The PDK used here is IHP SG13G2 with a modified .lib file: the timing, capacitance and power values were changed, while the .lef, .gds and wire RC files are unchanged. All results below are for the modified .lib, and differ from what the original PDK gives.

===== config.mk =====
export PLATFORM = ihp-sg13g2
export DESIGN_NAME = mem_bus_arbiter
export DESIGN_NICKNAME = d
export VERILOG_FILES = /design/src/rtl/mem_bus_arbiter_pkg.sv /design/src/rtl/mem_bus_arbiter_rr_pick2.sv /design/src/rtl/mem_bus_arbiter.sv
export SDC_FILE = /design/constraint.sdc
export NUM_CORES = 1
export LEC_CHECK = 0
export BUFFER_PORTS_ARGS = -buffer_cell sg13g2_buf_2
export CAP_MARGIN = 20
export CORE_MARGIN = 25
export CORE_UTILIZATION = 37
export DETAILED_ROUTE_END_ITERATION = 7
export GPL_ROUTABILITY_DRIVEN = 0
export LIB_FILES = /design/modified/sg13g2_stdcell_typ_1p20V_25C.lib
export PLACE_DENSITY = 0.9
export SYNTH_ARGS = -nofsm -noshare
export SYNTH_HDL_FRONTEND = slang
export SYNTH_SLANG_ARGS = --single-unit

===== constraint.sdc =====
create_clock -name clk_i -period 4 [get_ports clk_i]
set_input_delay 0.8 -clock clk_i [delete_from_list [all_inputs] [get_ports clk_i]]
set_output_delay 0.8 -clock clk_i [all_outputs]
set_load 0.01 [all_outputs]

===== src/rtl/mem_bus_arbiter_pkg.sv =====
// Shared types for the memory bus arbiter: boolean, transfer type,
// slave response encoding and the arbiter data-phase owner states.

package pkg_bool;

    typedef enum logic {
        False = 1'b0,
        True  = 1'b1
    } bool_e;

endpackage : pkg_bool

package pkg_trans;

    typedef enum logic {
        IDLE   = 1'b0,
        NONSEQ = 1'b1
    } trans_e;

endpackage : pkg_trans

package pkg_resp;

    localparam int unsigned RespWidth = 2;

    // Encoded as {resp, ready}
    typedef enum logic [RespWidth-1:0] {
        PENDING = 2'b00,
        SUCCESS = 2'b01
    } resp_e;

    function automatic logic resp_ready(input logic [RespWidth-1:0] code);
        return code[0];
    endfunction

endpackage : pkg_resp

package pkg_arb;

    localparam int unsigned NumMasters = 2;
    localparam int unsigned StateWidth = 2;

    // Data-phase owner: nobody, master 0 or master 1
    typedef enum logic [StateWidth-1:0] {
        StIdle  = 2'd0,
        StData0 = 2'd1,
        StData1 = 2'd2
    } arb_state_e;

    function automatic arb_state_e data_state(input logic master);
        return master ? StData1 : StData0;
    endfunction

endpackage : pkg_arb


===== src/rtl/mem_bus_arbiter_rr_pick2.sv =====
// Two-way round-robin pick: sole requester wins, contention goes to the
// master that was not granted last.

module rr_pick2
    import pkg_arb::*;
(
    input  logic [NumMasters-1:0] req_i,
    input  logic                  last_i,
    output logic [NumMasters-1:0] grant_o
);

    always_comb begin
        grant_o = '0;
        unique case (req_i)
            2'b01:   grant_o = 2'b01;
            2'b10:   grant_o = 2'b10;
            2'b11:   grant_o = last_i ? 2'b01 : 2'b10;
            default: grant_o = '0;
        endcase
    end

endmodule : rr_pick2


===== src/rtl/mem_bus_arbiter.sv =====
// Two-master pipelined memory bus arbiter: zero-latency address-phase grant
// and data-phase read routing to the previous cycle's grantee.

module mem_bus_arbiter
    import pkg_bool::*;
    import pkg_trans::*;
    import pkg_resp::*;
    import pkg_arb::*;
#(
    parameter int unsigned DWidth = 32
) (
    input  logic              clk_i,
    input  logic              rst_i,

    input  logic              m0_trans_i,
    input  logic              m0_write_i,
    input  logic [DWidth-1:0] m0_addr_i,
    input  logic [DWidth-1:0] m0_wdata_i,
    output logic [DWidth-1:0] m0_rdata_o,
    output logic              m0_resp_o,
    output logic              m0_ready_o,

    input  logic              m1_trans_i,
    input  logic              m1_write_i,
    input  logic [DWidth-1:0] m1_addr_i,
    input  logic [DWidth-1:0] m1_wdata_i,
    output logic [DWidth-1:0] m1_rdata_o,
    output logic              m1_resp_o,
    output logic              m1_ready_o,

    output logic              s_sel_o,
    output logic              s_trans_o,
    output logic              s_ready_o,
    output logic              s_write_o,
    output logic [DWidth-1:0] s_addr_o,
    output logic [DWidth-1:0] s_wdata_o,
    input  logic [DWidth-1:0] s_rdata_i,
    input  logic              s_resp_i,
    input  logic              s_ready_i
);

    arb_state_e            r_state;
    logic                  r_last_q;

    logic [NumMasters-1:0] w_req;
    logic [NumMasters-1:0] w_pick;
    logic [NumMasters-1:0] w_grant;
    logic                  w_slave_ready;
    logic                  w_grant_en;
    logic                  w_any_grant;
    logic                  w_in_reset;

    assign w_req[0]      = (m0_trans_i == NONSEQ);
    assign w_req[1]      = (m1_trans_i == NONSEQ);
    assign w_slave_ready = resp_ready({s_resp_i, s_ready_i});
    assign w_in_reset    = (rst_i == True);
    assign w_grant_en    = (w_slave_ready == True) && !w_in_reset;

    rr_pick2 u_rr_pick2 (
        .req_i   (w_req),
        .last_i  (r_last_q),
        .grant_o (w_pick)
    );

    assign w_grant     = w_grant_en ? w_pick : '0;
    assign w_any_grant = |w_grant;

    // Address phase: forward the granted master's request with no added latency
    always_comb begin
        s_sel_o    = 1'b0;
        s_trans_o  = IDLE;
        s_ready_o  = s_ready_i;
        s_write_o  = 1'b0;
        s_addr_o   = '0;
        s_wdata_o  = '0;
        m0_ready_o = 1'b0;
        m1_ready_o = 1'b0;
        m0_resp_o  = 1'b0;
        m1_resp_o  = 1'b0;
        if (w_grant[0]) begin
            s_sel_o    = 1'b1;
            s_trans_o  = NONSEQ;
            s_ready_o  = 1'b1;
            s_write_o  = m0_write_i;
            s_addr_o   = m0_addr_i;
            s_wdata_o  = m0_wdata_i;
            m0_ready_o = 1'b1;
            m0_resp_o  = s_resp_i;
        end else if (w_grant[1]) begin
            s_sel_o    = 1'b1;
            s_trans_o  = NONSEQ;
            s_ready_o  = 1'b1;
            s_write_o  = m1_write_i;
            s_addr_o   = m1_addr_i;
            s_wdata_o  = m1_wdata_i;
            m1_ready_o = 1'b1;
            m1_resp_o  = s_resp_i;
        end
    end

    // Data phase: read data goes only to the owner; reset drops it
    always_comb begin
        m0_rdata_o = '0;
        m1_rdata_o = '0;
        if (!w_in_reset) begin
            if (r_state == StData0) m0_rdata_o = s_rdata_i;
            if (r_state == StData1) m1_rdata_o = s_rdata_i;
        end
    end

    // Owner/priority registers; a stalled slave freezes both
    always_ff @(posedge clk_i) begin
        if (rst_i) begin
            r_state  <= StIdle;
            r_last_q <= 1'b1;
        end else if (w_slave_ready) begin
            if (w_any_grant) begin
                r_state  <= data_state(w_grant[1]);
                r_last_q <= w_grant[1];
            end else begin
                r_state  <= StIdle;
            end
        end
    end

endmodule : mem_bus_arbiter

===== ihp-sg13g2_excerpts/config.mk =====
# Excerpt of ihp-sg13g2/config.mk
# A value set with ?= is a default, which the design's own settings replace.
export DONT_USE_CELLS += \
sg13g2_lgcp_1 \
sg13g2_sighold \
sg13g2_slgcp_1 \
sg13g2_dfrbp_2
export CORE_MARGIN ?= 17.5
export PLACE_DENSITY ?= 0.65
export MIN_ROUTING_LAYER    ?= Metal2
export MAX_ROUTING_LAYER    ?= Metal5

===== ihp-sg13g2_excerpts/tech.lef =====
# Excerpt of ihp-sg13g2/lef/sg13g2_tech.lef
LAYER Metal2
  TYPE ROUTING ;
  DIRECTION VERTICAL ;
  PITCH 0.48 ;
  WIDTH 0.20 ;
END Metal2
LAYER Metal3
  TYPE ROUTING ;
  DIRECTION HORIZONTAL ;
  PITCH 0.42 ;
  WIDTH 0.20 ;
END Metal3
LAYER Metal4
  TYPE ROUTING ;
  DIRECTION VERTICAL ;
  PITCH 0.48 ;
  WIDTH 0.20 ;
END Metal4
LAYER Metal5
  TYPE ROUTING ;
  DIRECTION HORIZONTAL ;
  PITCH 0.42 ;
  WIDTH 0.20 ;
END Metal5
# Excerpt of ihp-sg13g2/lef/sg13g2_stdcell.lef
SITE CoreSite
  CLASS CORE ;
  SIZE 0.48 BY 3.78 ;
END CoreSite

===== ihp-sg13g2_excerpts/setRC.tcl =====
# Excerpt of ihp-sg13g2/setRC.tcl
# kohm/um and pF/um, for estimates until the routed wires are extracted.
set_layer_rc -layer Metal2 -resistance 2.53519E-03 -capacitance 1.69121E-04
set_layer_rc -layer Metal3 -resistance 1.54329E-03 -capacitance 1.82832E-04
set_layer_rc -layer Metal4 -resistance 6.31424E-04 -capacitance 1.66454E-04
set_layer_rc -layer Metal5 -resistance 6.84051E-04 -capacitance 8.57431E-05
set_wire_rc -signal -resistance 2.07259E-03 -capacitance 1.73072E-04
set_wire_rc -clock -resistance 2.48603E-03 -capacitance 1.44812E-04

===== ihp-sg13g2_excerpts/modified/cells.lib =====
/* Modified .lib (not the original IHP SG13G2 values) */
/* Excerpt of the modified library that the flow read. Cells: for some kinds of gate, the type with
   the most instances after synthesis (run 1). Some cells of the worst setup path after synthesis
   (run 1) are included. Delay tables are given for some arcs of that path, cut to the rows and
   columns near its slews and loads. Of an arc's conditions, only those that set its delay on the
   path are kept. The other tables are samples, cut to their first index points. Other cells,
   attributes and tables are omitted. */
/* /design/modified/sg13g2_stdcell_typ_1p20V_25C.lib (modified) */
library (sg13g2_stdcell_typ_1p20V_25C) {
  delay_model : table_lookup;
  capacitive_load_unit (1,pf);
  leakage_power_unit : "1pW";
  time_unit : "1ns";
  voltage_unit : "1V";
  nom_voltage : 1.2;
  power_lut_template (POWER_7x7ds1) {
    variable_1 : input_transition_time;
    variable_2 : total_output_net_capacitance;
  }
  lu_table_template (TIMING_DELAY_7x7ds1) {
    variable_1 : input_net_transition;
    variable_2 : total_output_net_capacitance;
  }
  cell (sg13g2_a21o_1) {
    area : 12.7008;
    cell_leakage_power : 96.5606;
    pin (X) {
      direction : "output";
      function : "((A1*A2)+B1)";
      max_capacitance : 0.3;
      internal_power () {
        related_pin : "B1";
        rise_power (POWER_7x7ds1) {
          index_1 ("0.0186, 0.0966, 0.174");
          index_2 ("0.001, 0.0234, 0.039");
          values ( \
            "0.0066325, 0.00707411, 0.00707563", \
            "0.00625467, 0.00662946, 0.00677176", \
            "0.00626219, 0.00651178, 0.00652825" \
          );
        }
      }
    }
    pin (A1) {
      direction : "input";
      capacitance : 0.00309804;
    }
    pin (A2) {
      direction : "input";
      capacitance : 0.00320037;
    }
    pin (B1) {
      direction : "input";
      capacitance : 0.00300006;
    }
  }
  cell (sg13g2_a21oi_1) {
    area : 9.072;
    pin (Y) {
      direction : "output";
      function : "!((A1*A2)+B1)";
      max_capacitance : 0.3;
      timing () {
        related_pin : "B1";
        timing_sense : negative_unate;
        timing_type : combinational;
        when : "(A1 * !A2)";
        cell_rise (TIMING_DELAY_7x7ds1) {
          index_1 ("0.174, 0.3294");
          index_2 ("0.001, 0.0234");
          values ( \
            "0.128572, 0.360216", \
            "0.161244, 0.447832" \
          );
        }
      }
    }
    pin (A1) {
      direction : "input";
      capacitance : 0.00343587;
    }
    pin (A2) {
      direction : "input";
      capacitance : 0.00347642;
    }
    pin (B1) {
      direction : "input";
      capacitance : 0.00328125;
    }
  }
  cell (sg13g2_and2_1) {
    area : 9.072;
    cell_leakage_power : 111.464;
    pin (X) {
      direction : "output";
      function : "(A*B)";
      max_capacitance : 0.3;
      timing () {
        related_pin : "A";
        timing_sense : positive_unate;
        timing_type : combinational;
        cell_rise (TIMING_DELAY_7x7ds1) {
          index_1 ("0.0186, 0.0966, 0.174");
          index_2 ("0.001, 0.0234, 0.039");
          values ( \
            "0.110717, 0.225587, 0.298571", \
            "0.164474, 0.280969, 0.353826", \
            "0.19975, 0.317626, 0.39086" \
          );
        }
      }
    }
    pin (A) {
      direction : "input";
      capacitance : 0.00302565;
    }
    pin (B) {
      direction : "input";
      capacitance : 0.00301798;
    }
  }
  cell (sg13g2_buf_1) {
    area : 7.2576;
    cell_leakage_power : 81.6346;
    pin (X) {
      direction : "output";
      function : "A";
      max_capacitance : 0.3;
      timing () {
        related_pin : "A";
        timing_sense : positive_unate;
        timing_type : combinational;
        cell_rise (TIMING_DELAY_7x7ds1) {
          index_1 ("0.0966, 0.174, 0.3294, 0.6408");
          index_2 ("0.001, 0.0234");
          values ( \
            "0.12944, 0.232796", \
            "0.161909, 0.266415", \
            "0.207336, 0.316218", \
            "0.268407, 0.388452" \
          );
        }
        cell_fall (TIMING_DELAY_7x7ds1) {
          index_1 ("0.0966, 0.174");
          index_2 ("0.001, 0.0234, 0.039, 0.0648");
          values ( \
            "0.133351, 0.221732, 0.276253, 0.365859", \
            "0.164457, 0.255004, 0.309694, 0.399539" \
          );
        }
      }
    }
    pin (A) {
      direction : "input";
      capacitance : 0.00314611;
    }
  }
  cell (sg13g2_buf_2) {
    area : 9.072;
    pin (X) {
      direction : "output";
      function : "A";
      max_capacitance : 0.6;
      timing () {
        related_pin : "A";
        timing_sense : positive_unate;
        timing_type : combinational;
        cell_fall (TIMING_DELAY_7x7ds1) {
          index_1 ("0.0186, 0.0966");
          index_2 ("0.001, 0.0468");
          values ( \
            "0.0952344, 0.191206", \
            "0.151833, 0.249832" \
          );
        }
      }
    }
    pin (A) {
      direction : "input";
      capacitance : 0.00364077;
    }
  }
  cell (sg13g2_dfrbpq_1) {
    area : 48.9888;
    cell_leakage_power : 515.621;
    pin (Q) {
      direction : "output";
      function : "IQ";
      max_capacitance : 0.3;
      timing () {
        related_pin : "CLK";
        timing_sense : non_unate;
        timing_type : rising_edge;
        cell_rise (TIMING_DELAY_7x7ds1) {
          index_1 ("0.0186, 0.0966");
          index_2 ("0.001, 0.0234, 0.039");
          values ( \
            "0.218837, 0.310178, 0.370821", \
            "0.271436, 0.363583, 0.424388" \
          );
        }
      }
    }
    pin (CLK) {
      direction : "input";
      capacitance : 0.00301895;
    }
    pin (D) {
      direction : "input";
      capacitance : 0.00154739;
    }
    pin (RESET_B) {
      direction : "input";
      capacitance : 0.00554446;
    }
    ff (IQ,IQN) {
      clear : "RESET_B'";
      clocked_on : "CLK";
      next_state : "D";
    }
  }
  cell (sg13g2_inv_1) {
    area : 5.4432;
    cell_leakage_power : 53.5527;
    pin (Y) {
      direction : "output";
      function : "!(A)";
      max_capacitance : 0.3;
      timing () {
        related_pin : "A";
        timing_sense : negative_unate;
        timing_type : combinational;
        cell_rise (TIMING_DELAY_7x7ds1) {
          index_1 ("0.0186, 0.0966, 0.174");
          index_2 ("0.001, 0.0234");
          values ( \
            "0.0310527, 0.128194", \
            "0.0601484, 0.192342", \
            "0.0746835, 0.243155" \
          );
        }
      }
    }
    pin (A) {
      direction : "input";
      capacitance : 0.00278143;
    }
  }
  cell (sg13g2_nand2_1) {
    area : 7.2576;
    cell_leakage_power : 76.3709;
    pin (Y) {
      direction : "output";
      function : "!(A*B)";
      max_capacitance : 0.3;
      internal_power () {
        related_pin : "B";
        rise_power (POWER_7x7ds1) {
          index_1 ("0.0186, 0.0966");
          index_2 ("0.001, 0.0234");
          values ( \
            "0.00218669, 0.00235208", \
            "0.00201568, 0.00219948" \
          );
        }
      }
    }
    pin (A) {
      direction : "input";
      capacitance : 0.00320338;
    }
    pin (B) {
      direction : "input";
      capacitance : 0.00330571;
    }
  }
  cell (sg13g2_nand2b_2) {
    area : 14.5152;
    pin (Y) {
      direction : "output";
      function : "!(!A_N*B)";
      max_capacitance : 0.6;
      timing () {
        related_pin : "A_N";
        timing_sense : positive_unate;
        timing_type : combinational;
        cell_fall (TIMING_DELAY_7x7ds1) {
          index_1 ("0.0186, 0.0966");
          index_2 ("0.001, 0.0468");
          values ( \
            "0.105267, 0.235291", \
            "0.152984, 0.283289" \
          );
        }
      }
    }
    pin (A_N) {
      direction : "input";
      capacitance : 0.00244164;
    }
    pin (B) {
      direction : "input";
      capacitance : 0.00623338;
    }
  }
  cell (sg13g2_nor3_1) {
    area : 9.072;
    cell_leakage_power : 87.4774;
    pin (Y) {
      direction : "output";
      function : "!(A+B+C)";
      max_capacitance : 0.3;
      timing () {
        related_pin : "A";
        timing_sense : negative_unate;
        timing_type : combinational;
        cell_rise (TIMING_DELAY_7x7ds1) {
          index_1 ("0.0186, 0.0966, 0.174");
          index_2 ("0.001, 0.0234");
          values ( \
            "0.114382, 0.410647", \
            "0.152487, 0.451446", \
            "0.175628, 0.483778" \
          );
        }
      }
      internal_power () {
        related_pin : "C";
        rise_power (POWER_7x7ds1) {
          index_1 ("0.0186, 0.0966, 0.174");
          index_2 ("0.001, 0.0234, 0.039");
          values ( \
            "0.00290438, 0.00322386, 0.00321757", \
            "0.00277239, 0.00301411, 0.00302885", \
            "0.00288754, 0.00295958, 0.0029749" \
          );
        }
      }
    }
    pin (A) {
      direction : "input";
      capacitance : 0.00340241;
    }
    pin (B) {
      direction : "input";
      capacitance : 0.00341515;
    }
    pin (C) {
      direction : "input";
      capacitance : 0.0032756;
    }
  }
  cell (sg13g2_or2_1) {
    area : 9.072;
    cell_leakage_power : 96.5118;
    pin (X) {
      direction : "output";
      function : "(A+B)";
      max_capacitance : 0.3;
      timing () {
        related_pin : "A";
        timing_sense : positive_unate;
        timing_type : combinational;
        cell_rise (TIMING_DELAY_7x7ds1) {
          index_1 ("0.0186, 0.0966, 0.174");
          index_2 ("0.001, 0.0234, 0.039");
          values ( \
            "0.104278, 0.226331, 0.306682", \
            "0.173031, 0.296052, 0.376501", \
            "0.217369, 0.341998, 0.422372" \
          );
        }
      }
    }
    pin (A) {
      direction : "input";
      capacitance : 0.0029625;
    }
    pin (B) {
      direction : "input";
      capacitance : 0.00275654;
    }
  }
  cell (sg13g2_tiehi) {
    area : 7.2576;
    cell_leakage_power : 37.743;
    pin (L_HI) {
      direction : "output";
      function : "1";
    }
  }
}

# results with the modified .lib
# The excerpt's cells in the synthesized netlist (run 1)
[synth_cell_usage]
columns = ["cell_type", "count", "total_area_um2"]
rows = [
  ["a21o_1", 67, 851.0],
  ["nor3_1", 66, 598.8],
  ["nand2_1", 65, 471.7],
  ["buf_1", 30, 217.7],
  ["buf_2", 7, 63.5],
  ["dfrbpq_1", 3, 147.0],
  ["a21oi_1", 3, 27.2],
  ["and2_1", 3, 27.2],
  ["inv_1", 2, 10.9],
  ["nand2b_2", 1, 14.5],
  ["or2_1", 1, 9.1],
  ["tiehi", 1, 7.3],
  ["other types (5)", 103, 852.8],
  ["total", 352, 3298.6],
]

# Slew, load and delay along the worst setup path after synthesis (run 1)
# OpenSTA, ideal clock, no wires.
[synth_launch]
path_kind = "input to output"
port_arrival_ns = 0.8000
[synth_path_arcs]
columns = ["cell_type", "pins", "edge_in_out", "input_slew_ns", "fanout", "output_load_pF", "arc_delay_ns"]
rows = [
  ["nand2b_2", "A_N -> Y", "fall -> fall", 0.0000, 5, 0.0190, 0.1450],
  ["buf_2", "A -> X", "fall -> fall", 0.0877, 10, 0.0334, 0.2146],
  ["buf_1", "A -> X", "fall -> fall", 0.0995, 10, 0.0342, 0.2608],
  ["a21oi_1", "B1 -> Y", "fall -> rise", 0.1756, 2, 0.0132, 0.2552],
  ["buf_1", "A -> X", "rise -> rise", 0.2249, 1, 0.0100, 0.2194],
]
[synth_path_end]
arrival_ns = 1.8950
required_time_ns = 3.2000
path_slack_ns = 1.3050

# results with the modified .lib
==> summary.json, run 1 <==
{
  "drt_iter0_markers": {"value": 367},
  "grt_antenna_before_repair": {"value": 0},
  "cts_repair_resize_count": {"value": 0},
  "setup_tns": {"value": 0, "unit": "ns"},
  "grt.total_usage": {"value": 0.122},
  "num_rows": {"value": 24},
  "most-common-layout-cells": {"value": "305 x buf_2, 67 x a21o_1, 66 x nor3_1"},
  "fanout_violations": {"value": 0},
  "tritoncts": {"value": "built"},
  "grt_overflow_total": {"value": 0},
  "timing.final.crit_period": {"value": 3.43, "unit": "ns"},
  "antenna_violating_nets_left": {"value": 0},
  "postSynthRegisterBits": {"value": 3},
  "chipWidth": {"value": 144, "unit": "um"},
  "post-route-cell-area": {"value": 6200, "unit": "um^2"},
  "post-cts-setup-buffers": {"value": 0},
  "cp-start-kind": {"value": "primary input"},
  "synthCells": {"value": 352},
  "ctsRootBufferMaster": {"value": "buf_4"},
  "slew_viol_final": {"value": 0},
  "synth_top_cell_area_share": {"value": 0.258},
  "cts.sinks": {"value": 3},
  "period_share": {"value": 0.858},
  "maxClockFrequency": {"value": 292, "unit": "MHz"},
  "endpoint_kind": {"value": "output pin"},
  "finish.net_count": {"value": 848},
  "route.vias.total": {"value": 3595},
  "critical_path_arrival": {"value": 2.63, "unit": "ns"},
  "maxcap_violations": {"value": 0},
  "ir_drop": {"value": 0.882, "unit": "mV"},
  "power.total": {"value": 311, "unit": "uW"},
  "synthDominantAreaCellType": {"value": "a21o_1"},
  "worstHoldPathType": {"value": "reg2reg"},
  "power_leakage": {"value": 0.133, "unit": "uW"},
  "final_common_cell": {"value": "buf_2"},
  "timing.critical_path.fanout_max": {"value": 8},
  "cts_inserted_buffers": {"value": 3},
  "unrepaired_setup_endpoints_after_global_routing": {"value": "false"},
  "finClkSkew": {"value": 0.000498, "unit": "ns"},
  "post_synth_num_cell_types": {"value": 17},
  "detail_route.vias_per_cell": {"value": 5.29},
  "power-per-cell-area": {"value": 50.2, "unit": "nW/um^2"},
  "first_global_vias": {"value": 3404},
  "die_y": {"value": 144, "unit": "um"},
  "insertedDiodeCount": {"value": 0},
  "worstSetupPathType": {"value": "in2out"},
  "critPathRequiredTime": {"value": 3.20, "unit": "ns"},
  "ctsLongestPathBuffers": {"value": 2},
  "clk_pin_slew_worst_setup_hold_paths": {"value": 0.04, "unit": "ns"},
  "layout-drive-gt1-share": {"value": 0.457},
  "synth.top_cells.by_area": {"value": "a21o_1 26%, nor3_1 18%, nand2_1 14%"},
  "drc_errors": {"value": 0},
  "place.detailed.hpwl": {"value": 18200, "unit": "um"},
  "totalWireLength": {"value": 20000, "unit": "um"},
  "total_of_hold_buffers_inserted_after_clock_tree_synthesis": {"value": 0},
  "drtPass1Iterations": {"value": 5},
  "routed_wire_length_per_instance": {"value": 29.4, "unit": "um"},
  "worst_tran_pin_value": {"value": 0.350, "unit": "ns"},
  "wire_length_of_the_first_global_routing_pass": {"value": 27900, "unit": "um"},
  "synthesis.area": {"value": 3300, "unit": "um^2"},
  "slew-limit-headroom": {"value": 0.860},
  "io_buffer_count": {"value": 303},
  "run_status": {"value": "completed"},
  "synth-seq-area-share": {"value": 0.0446},
  "io_pins": {"value": 304},
  "placement.cell_area": {"value": 6150, "unit": "um^2"},
  "avgSynthCellArea": {"value": 9.37, "unit": "um^2"},
  "setup_violations": {"value": 0},
  "htreeDepth": {"value": 1},
  "initial_core_util": {"value": 0.388},
  "grt_max_degree": {"value": 9},
  "filler_cell_count": {"value": 472},
  "n_tap_cell": {"value": 0},
  "yosys_warnings": {"value": 1},
  "finalHoldViolCount": {"value": 0},
  "design.die.area": {"value": 20900, "unit": "um^2"},
  "syn2layout_area_growth": {"value": 88.0, "unit": "%"},
  "core": {"value": 8490, "unit": "um^2"},
  "clock_latency": {"value": 0.26, "unit": "ns"}
}
-- registers in the layout, indices dropped and copies added (netlist names) --
signal and count:
r_state 2, r_last_q 1
-- metal layers --
metal / GRT usage / routed length (um)
Metal5: 0 / 11
Metal2: 0.309 / 10000
Metal4: 0 / 827
Metal3: 0.191 / 9100
-- power breakdown --
part / total [uW] / switching (uW) / internal (uW)
Combinational: 214 / 95.3 / 118
Sequential: 45.2 / 0.746 / 44.4
Clock: 52.3 / 12.7 / 39.5
Total: 311 / 109 / 202
-- Yosys cell counts --
library cell  instances
and2_1                3
nor2_1               65
nor3_2                1
dfrbpq_1              3
nand2b_2              1
nand2_1              65
a21oi_1               3
nand2b_1             34
tiehi                 1
buf_8                 2
or2_1                 1
buf_1                30
buf_2                 7
a21o_1               67
nor3_1               66
inv_1                 2
nor2b_1               1
-- path summary, 6_finish.rpt --
check | from | to | slack (ns) | cells after the start
worst max-delay path | rst_i | s_wdata_o[24] | 0.57 | 8
worst min-delay path | r_state[0]$_SDFFE_PP0P_ | r_state[0]$_SDFFE_PP0P_ | 0.49 | 1
worst max register to register | r_last_q$_SDFFE_PP1P_ | r_state[1]$_SDFFE_PP0P_ | 2.51 | 5
worst min register to register | r_state[0]$_SDFFE_PP0P_ | r_state[0]$_SDFFE_PP0P_ | 0.49 | 1
-- final cells by class --
type                       count  area [um^2]  area share
timing repair buffer         360         3170       0.511
multi-input combinational    307         2810       0.452
sequential                     3          147      0.0237
clock buffer                   4         50.8     0.00819
tie                            3         21.8     0.00351
inverter                       2         10.9     0.00176
-- metrics by stage --
| step | hold WS [ns] | utilization | std cells | worst slack [ns] |
|---|---|---|---|---|
| floorplan | 0.444 | - | 354 | 1.30 |
| global placement | 0.456 | 0.723 | 673 | 0.677 |
| detailed placement | 0.466 | 0.724 | 675 | 0.587 |
| CTS | 0.483 | 0.730 | 679 | 0.583 |
| global route | 0.512 | 0.730 | 679 | 0.459 |
| finish | 0.487 | 0.730 | 679 | 0.570 |
-- critical path, stage by stage --
cell and delay [ns]:
buf_2 0.16, nand2b_2 0.26, buf_1 0.26, buf_1 0.27, buf_1 0.31, nor3_1 0.25
a21o_1 0.17, buf_2 0.15
-- cells by family (layout without fill, tap and decap cells) --
kind of cell	after synthesis	after routing	synth area share
other	1	3	0.00220
AO/OA/AOI/OAI	70	70	0.266
buffers and inverters	41	366	0.103
flip-flops	3	3	0.0446
AND/OR/NAND/NOR	237	237	0.584
(Power assumes the default switching activity.)
==> run 2, diff against run 1 <==
PLACE_DENSITY = 0.89   (was 0.9)
# results with the modified .lib
==> run 2 against run 1 <==
  * Worst hold slack got worse by 0.0029 ns
  * Sequential power about the same
  * Sequential share of layout area about the same
  * Routed wire length grew 0.25%
  * Global-route usage barely moved
  * Largest power group unchanged
  * Utilization barely moved
  * Via count fell by 1.3%
  * Final area barely moved
==> summary.json, run 2 (synthesis results as in run 1) <==
{
  "run_status": {"value": "completed", "change": "unchanged"},
  "grt_antenna_before_repair": {"value": 0, "change": "unchanged"},
  "n_tap_cell": {"value": 0, "change": "unchanged"},
  "route.vias.total": {"value": 3549, "change": "was 3595"},
  "timing.hold.worst.start": {"value": "r_state[0]$_SDFFE_PP0P_", "change": "unchanged"},
  "finish.net_count": {"value": 849, "change": "was 848"},
  "slew_viol_final": {"value": 0, "change": "unchanged"},
  "most-common-layout-cells": {"value": "303 x buf_2, 67 x a21o_1, 66 x nor3_1", "change": "was 305 x buf_2, 67 x a21o_1, 66 x nor3_1"},
  "grt_max_degree": {"value": 9, "change": "unchanged"},
  "cts_inserted_buffers": {"value": 3, "change": "unchanged"},
  "totalWireLength": {"value": 20000, "unit": "um", "change": "about the same"},
  "chipWidth": {"value": 144, "unit": "um", "change": "unchanged"},
  "worstHoldPathType": {"value": "reg2reg", "change": "unchanged"},
  "ctsLongestPathBuffers": {"value": 2, "change": "unchanged"},
  "worstHoldEndpoint": {"value": "r_state[0]$_SDFFE_PP0P_", "change": "unchanged"},
  "period_share": {"value": 0.880, "change": "was 0.858"},
  "register_to_register_path_setup_slack": {"value": 2.37, "unit": "ns", "change": "was 2.51 ns"},
  "wire_length_of_the_first_global_routing_pass": {"value": 27700, "unit": "um", "change": "was 27900 um"},
  "tritoncts": {"value": "built", "change": "unchanged"},
  "cp-start-kind": {"value": "primary input", "change": "unchanged"},
  "finalHoldViolCount": {"value": 0, "change": "unchanged"},
  "final_common_cell": {"value": "buf_2", "change": "unchanged"},
  "slew-limit-headroom": {"value": 0.835, "change": "was 0.860"},
  "worst_r2r_endpoint": {"value": "r_state[0]$_SDFFE_PP0P_", "change": "was r_state[1]$_SDFFE_PP0P_"},
  "max_ffs_per_register": {"value": 2, "change": "unchanged"},
  "placement.cell_area": {"value": 6150, "unit": "um^2", "change": "about the same"},
  "place.detailed.hpwl": {"value": 18300, "unit": "um", "change": "was 18200 um"},
  "clock_latency": {"value": 0.26, "unit": "ns", "change": "about the same"},
  "cts.sinks": {"value": 3, "change": "unchanged"},
  "critical_path_arrival": {"value": 2.72, "unit": "ns", "change": "was 2.63 ns"},
  "maxcap_violations": {"value": 0, "change": "unchanged"},
  "power_leakage": {"value": 0.133, "unit": "uW", "change": "about the same"},
  "cts_repair_resize_count": {"value": 0, "change": "unchanged"},
  "post-route-util": {"value": 0.731, "change": "was 0.730"},
  "drc_errors": {"value": 0, "change": "unchanged"},
  "io_buffer_count": {"value": 303, "change": "unchanged"},
  "drtPass1Iterations": {"value": 5, "change": "unchanged"},
  "detail_route.vias_per_cell": {"value": 5.22, "change": "was 5.29"},
  "setup_tns": {"value": 0, "unit": "ns", "change": "unchanged"},
  "num_rows": {"value": 24, "change": "unchanged"},
  "worst_tran_pin_value": {"value": 0.413, "unit": "ns", "change": "was 0.350 ns"},
  "htreeDepth": {"value": 1, "change": "unchanged"},
  "total_of_hold_buffers_inserted_after_clock_tree_synthesis": {"value": 0, "change": "unchanged"},
  "post-cts-setup-buffers": {"value": 0, "change": "unchanged"},
  "first_global_vias": {"value": 3391, "change": "was 3404"},
  "grt.total_usage": {"value": 0.122, "change": "about the same"},
  "reg.largest.list": {"value": "r_state: 2 flops, r_last_q: 1 flops", "change": "unchanged"},
  "timing.final.crit_period": {"value": 3.52, "unit": "ns", "change": "was 3.43 ns"},
  "timing.critical_path.fanout_max": {"value": 8, "change": "unchanged"},
  "ir_drop": {"value": 1.33, "unit": "mV", "change": "was 0.882 mV"},
  "initial_core_util": {"value": 0.388, "change": "unchanged"},
  "maxClockFrequency": {"value": 284, "unit": "MHz", "change": "was 292 MHz"},
  "layout-drive-gt1-share": {"value": 0.453, "change": "was 0.457"},
  "critPathRequiredTime": {"value": 3.20, "unit": "ns", "change": "about the same"},
  "drt_iter0_markers": {"value": 314, "change": "was 367"},
  "beginning_of_the_worst_register_to_register_path": {"value": "r_last_q$_SDFFE_PP1P_", "change": "unchanged"},
  "core": {"value": 8490, "unit": "um^2", "change": "unchanged"},
  "die_y": {"value": 144, "unit": "um", "change": "unchanged"},
  "power-per-cell-area": {"value": 50.0, "unit": "nW/um^2", "change": "was 50.2 nW/um^2"},
  "fanout_violations": {"value": 0, "change": "unchanged"},
  "largest-register": {"value": "r_state", "change": "unchanged"},
  "unrepaired_setup_endpoints_after_global_routing": {"value": "false", "change": "unchanged"},
  "worstSetupPathType": {"value": "in2out", "change": "unchanged"},
  "finClkSkew": {"value": 0.000965, "unit": "ns", "change": "was 0.000498 ns"},
  "post-route-cell-area": {"value": 6210, "unit": "um^2", "change": "was 6200 um^2"},
  "routed_wire_length_per_instance": {"value": 29.5, "unit": "um", "change": "was 29.4 um"},
  "setup_violations": {"value": 0, "change": "unchanged"},
  "worst_hold_path.num_cells": {"value": 1, "change": "unchanged"},
  "insertedDiodeCount": {"value": 0, "change": "unchanged"},
  "io_pins": {"value": 304, "change": "unchanged"},
  "ctsRootBufferMaster": {"value": "buf_4", "change": "unchanged"},
  "endpoint_kind": {"value": "output pin", "change": "unchanged"},
  "grt_overflow_total": {"value": 0, "change": "unchanged"},
  "design.die.area": {"value": 20900, "unit": "um^2", "change": "unchanged"},
  "antenna_violating_nets_left": {"value": 0, "change": "unchanged"},
  "syn2layout_area_growth": {"value": 88.1, "unit": "%", "change": "was 88.0%"},
  "timing.reg2reg.worst_path_depth": {"value": 4, "change": "was 5"},
  "clk_pin_slew_worst_setup_hold_paths": {"value": 0.04, "unit": "ns", "change": "about the same"}
}
-- run 2: cell count changes in the layout (fill, tap and decap cells not counted) --
cell,change
buf_1,+3
buf_2,-2
-- run 2: per-stage QoR --
step	power (uW)	instances	hold slack, ns	worst slack, ns
floorplan	130	354	0.444	1.30
global placement	252	676	0.460	0.591
detailed placement	257	676	0.466	0.466
CTS	310	680	0.483	0.450
global route	330	680	0.519	0.274
finish	311	680	0.484	0.482
-- run 2: how the worst max path moves through the flow --
stage,depth (start not counted),endpoint,start
CTS,7,s_wdata_o[2],rst_i
detailed placement,7,s_addr_o[31],rst_i
global placement,7,s_addr_o[1],m0_trans_i
global route,7,s_wdata_o[2],rst_i
floorplan,5,s_trans_o,rst_i
finish,7,s_addr_o[31],rst_i
-- run 2: final cells by class --
cell class	instances	area [um^2]
clock buffers	4	50.8
repair buffers	361	3170
fillers	466	2290
flip-flops and latches	3	147
tie cells	3	21.8
inverters	2	10.9
multi-input cells	307	2810
-- run 2: report_power, final --
group,internal [uW],switching [uW]
Clock,39.5,12.1
Combinational,118,95.3
Sequential,44.4,0.701
Total,202,108
-- run 2: routing by layer --
layer,GRT usage,routed length (um),vias up
Metal3,0.192,9030,110
Metal1,-,-,1812
Metal2,0.307,10300,1627
Metal5,0,0,-
Metal4,0,747,0
-- run 2: critical path, cell delays in order --
cell,delay [ns]
buf_2,0.13
nand2b_2,0.26
nor3_2,0.35
buf_1,0.39
buf_1,0.34
a21o_1,0.26
buf_2,0.17
==> run 3, diff against run 2 <==
--- a/constraint.sdc
+++ b/constraint.sdc
@@ -3,2 +3,2 @@
 set_output_delay 0.8 -clock clk_i [all_outputs]
-set_load 0.01 [all_outputs]
+set_load 0.1 [all_outputs]
# results with the modified .lib
==> run 3 against run 2 <==
  * Sequential cell count unchanged
  * Register-to-register slack gained 0.16 ns
  * Count of clock-buffer cells in the layout did not move
  * Worst setup slack lost 0.15 ns
  * Cell count decreased by 0.44%
  * First-iteration DRC count unchanged
  * Global-route usage shrank 0.26 points
  * Via count fell by 2.4%
  * Routed wire length is 3.4% lower
  * Final area grew 0.38%
  * Highest routed layer unchanged
==> summary.json, run 3 (synthesis results as in run 1) <==
{
  "run_status": {"value": "completed", "change": "unchanged"},
  "power-per-cell-area": {"value": 71.7, "unit": "nW/um^2", "change": "was 50.0 nW/um^2"},
  "worstHoldPathType": {"value": "reg2reg", "change": "unchanged"},
  "total_of_hold_buffers_inserted_after_clock_tree_synthesis": {"value": 0, "change": "unchanged"},
  "regArea": {"value": 147, "unit": "um^2", "change": "unchanged"},
  "grtUsagemetal4": {"value": 0, "change": "unchanged"},
  "max_ffs_per_register": {"value": 2, "change": "unchanged"},
  "groute.layer.metal3.usage": {"value": 0.192, "change": "about the same"},
  "maxcap_violations": {"value": 0, "change": "unchanged"},
  "detail_route.vias_per_cell": {"value": 5.12, "change": "was 5.22"},
  "routed_wire_length_per_instance": {"value": 28.6, "unit": "um", "change": "was 29.5 um"},
  "grt_antenna_before_repair": {"value": 0, "change": "unchanged"},
  "design.die.area": {"value": 20900, "unit": "um^2", "change": "unchanged"},
  "worst_tran_pin_value": {"value": 0.363, "unit": "ns", "change": "was 0.413 ns"},
  "drc_errors": {"value": 0, "change": "unchanged"},
  "htreeDepth": {"value": 1, "change": "unchanged"},
  "ctsRootBufferMaster": {"value": "buf_4", "change": "unchanged"},
  "slew-limit-headroom": {"value": 0.855, "change": "was 0.835"},
  "die_y": {"value": 144, "unit": "um", "change": "unchanged"},
  "worst_r2r_endpoint": {"value": "r_state[1]$_SDFFE_PP0P_", "change": "was r_state[0]$_SDFFE_PP0P_"},
  "post-cts-setup-buffers": {"value": 0, "change": "unchanged"},
  "detailedPlace.worstSlack": {"value": 0.319, "unit": "ns", "change": "was 0.466 ns"},
  "most-common-layout-cells": {"value": "308 x buf_2, 67 x a21o_1, 65 x nand2_1, 65 x nor3_1, 65 x nor2_1", "change": "was 303 x buf_2, 67 x a21o_1, 66 x nor3_1"},
  "period_share": {"value": 0.917, "change": "was 0.880"},
  "finish.net_count": {"value": 846, "change": "was 849"},
  "placedCellCount": {"value": 673, "change": "was 676"},
  "io_buffer_count": {"value": 303, "change": "unchanged"},
  "io_pins": {"value": 304, "change": "unchanged"},
  "timing.final.crit_period": {"value": 3.67, "unit": "ns", "change": "was 3.52 ns"},
  "setup_violations": {"value": 0, "change": "unchanged"},
  "register_to_register_path_setup_slack": {"value": 2.53, "unit": "ns", "change": "was 2.37 ns"},
  "core": {"value": 8490, "unit": "um^2", "change": "unchanged"},
  "wire_length_of_the_first_global_routing_pass": {"value": 27300, "unit": "um", "change": "was 27700 um"},
  "clk_pin_slew_worst_setup_hold_paths": {"value": 0.04, "unit": "ns", "change": "about the same"},
  "cts_inserted_buffers": {"value": 3, "change": "unchanged"},
  "power_leakage": {"value": 0.134, "unit": "uW", "change": "was 0.133 uW"},
  "cts.sinks": {"value": 3, "change": "unchanged"},
  "timing.reg2reg.worst_path_depth": {"value": 5, "change": "was 4"},
  "worst_hold_path.num_cells": {"value": 1, "change": "unchanged"},
  "critical_path_arrival": {"value": 2.87, "unit": "ns", "change": "was 2.72 ns"},
  "finClkSkew": {"value": 0.000292, "unit": "ns", "change": "was 0.000965 ns"},
  "grt.total_usage": {"value": 0.119, "change": "was 0.122"},
  "antenna_violating_nets_left": {"value": 0, "change": "unchanged"},
  "grt_max_degree": {"value": 9, "change": "unchanged"},
  "ctsLongestPathBuffers": {"value": 2, "change": "unchanged"},
  "insertedDiodeCount": {"value": 0, "change": "unchanged"},
  "drtPass1Iterations": {"value": 4, "change": "was 5"},
  "totalWireLength": {"value": 19300, "unit": "um", "change": "was 20000 um"},
  "ir_drop": {"value": 1.03, "unit": "mV", "change": "was 1.33 mV"},
  "route.vias.total": {"value": 3463, "change": "was 3549"},
  "cp-start-kind": {"value": "primary input", "change": "unchanged"},
  "unrepaired_setup_endpoints_after_global_routing": {"value": "false", "change": "unchanged"},
  "setup_slack": {"value": 0.331, "unit": "ns", "change": "was 0.482 ns"},
  "worstSetupPathType": {"value": "in2out", "change": "unchanged"},
  "slew_viol_final": {"value": 0, "change": "unchanged"},
  "maxClockFrequency": {"value": 273, "unit": "MHz", "change": "was 284 MHz"},
  "cts_repair_resize_count": {"value": 0, "change": "unchanged"},
  "timing.critical_path.fanout_max": {"value": 8, "change": "unchanged"},
  "global_routing_usage_on_metal2": {"value": 0.295, "change": "was 0.307"},
  "multi_input_gate_area_in_the_final_layout": {"value": 2820, "unit": "um^2", "change": "was 2810 um^2"},
  "first_global_vias": {"value": 3488, "change": "was 3391"},
  "timing.hold.worst.start": {"value": "r_state[1]$_SDFFE_PP0P_", "change": "was r_state[0]$_SDFFE_PP0P_"},
  "finalHoldViolCount": {"value": 0, "change": "unchanged"},
  "endpoint_kind": {"value": "output pin", "change": "unchanged"},
  "drt_iter0_markers": {"value": 314, "change": "unchanged"},
  "filler_cell_count": {"value": 457, "change": "was 466"},
  "tritoncts": {"value": "built", "change": "unchanged"},
  "grt_most_used_layer": {"value": "Metal2", "change": "unchanged"},
  "beginning_of_the_worst_register_to_register_path": {"value": "r_last_q$_SDFFE_PP1P_", "change": "unchanged"},
  "num_rows": {"value": 24, "change": "unchanged"},
  "largest-register": {"value": "r_state", "change": "unchanged"},
  "layout-drive-gt1-share": {"value": 0.468, "change": "was 0.453"},
  "syn2layout_area_growth": {"value": 88.8, "unit": "%", "change": "was 88.1%"},
  "initial_core_util": {"value": 0.388, "change": "unchanged"},
  "non_filler_instance_count_after_layout": {"value": 677, "change": "was 680"},
  "chipWidth": {"value": 144, "unit": "um", "change": "unchanged"},
  "worstHoldEndpoint": {"value": "r_state[1]$_SDFFE_PP0P_", "change": "was r_state[0]$_SDFFE_PP0P_"},
  "place.detailed.hpwl": {"value": 17800, "unit": "um", "change": "was 18300 um"},
  "grt_overflow_total": {"value": 0, "change": "unchanged"},
  "n_tap_cell": {"value": 0, "change": "unchanged"},
  "setup_tns": {"value": 0, "unit": "ns", "change": "unchanged"},
  "clock_latency": {"value": 0.26, "unit": "ns", "change": "about the same"},
  "critPathRequiredTime": {"value": 3.20, "unit": "ns", "change": "about the same"},
  "reg.largest.list": {"value": "r_state: 2 flops, r_last_q: 1 flops", "change": "unchanged"},
  "fanout_violations": {"value": 0, "change": "unchanged"},
  "final_common_cell": {"value": "buf_2", "change": "unchanged"},
  "final.hold.worst_slack": {"value": 0.481, "unit": "ns", "change": "was 0.484 ns"}
}
run 3: changes by cell type in the layout (fill, tap and decap cells not counted), sizes merged:
cell	before	now
buf	365	362
run 3: final cells by class:
cell class / count / area share
clock buffer: 4 / 0.00816
multi-input combinational: 307 / 0.452
inverter: 2 / 0.00175
timing repair buffer: 358 / 0.511
tie: 3 / 0.00350
sequential: 3 / 0.0236
run 3: worst max path at each step:
stage | slack [ns] | endpoint | cells past startpoint | startpoint
after floorplan | 0.28 | m0_resp_o | 4 | m0_trans_i
after global placement | 0.41 | s_wdata_o[29] | 8 | rst_i
after detailed placement | 0.32 | s_wdata_o[28] | 8 | rst_i
after CTS | 0.31 | s_wdata_o[28] | 8 | rst_i
after global routing | 0.15 | s_wdata_o[28] | 8 | rst_i
final | 0.33 | s_wdata_o[28] | 8 | rst_i
run 3: through the flow:
| stage | total power, uW | instance area, um^2 | util |
|---|---|---|---|
| finish | 447 | 6230 | 0.734 |
| global route | 467 | 6230 | 0.734 |
| CTS | 446 | 6230 | 0.734 |
| detailed placement | 395 | 6180 | 0.728 |
| global placement | 390 | 6180 | 0.728 |
| floorplan | 267 | 3330 | - |
run 3: critical path, stage by stage:
cell and delay, ns:
buf_2 0.14, nand2b_2 0.26, buf_1 0.30, buf_1 0.28
buf_1 0.29, nor3_1 0.24, a21o_1 0.19, buf_2 0.36
run 3: routing by layer:
metal | wire length, um | vias to the layer above
Metal2 | 10200 | 1552
Metal4 | 423 | 0
Metal3 | 8750 | 103
Metal5 | 0 | -
Metal1 | - | 1808
run 3: power by group:
| group | total, uW | internal [uW] | switching [uW] |
|---|---|---|---|
| registers | 45.1 | 44.4 | 0.702 |
| clock network | 50.8 | 39.5 | 11.2 |
| logic | 351 | 121 | 230 |
| total | 447 | 205 | 242 |
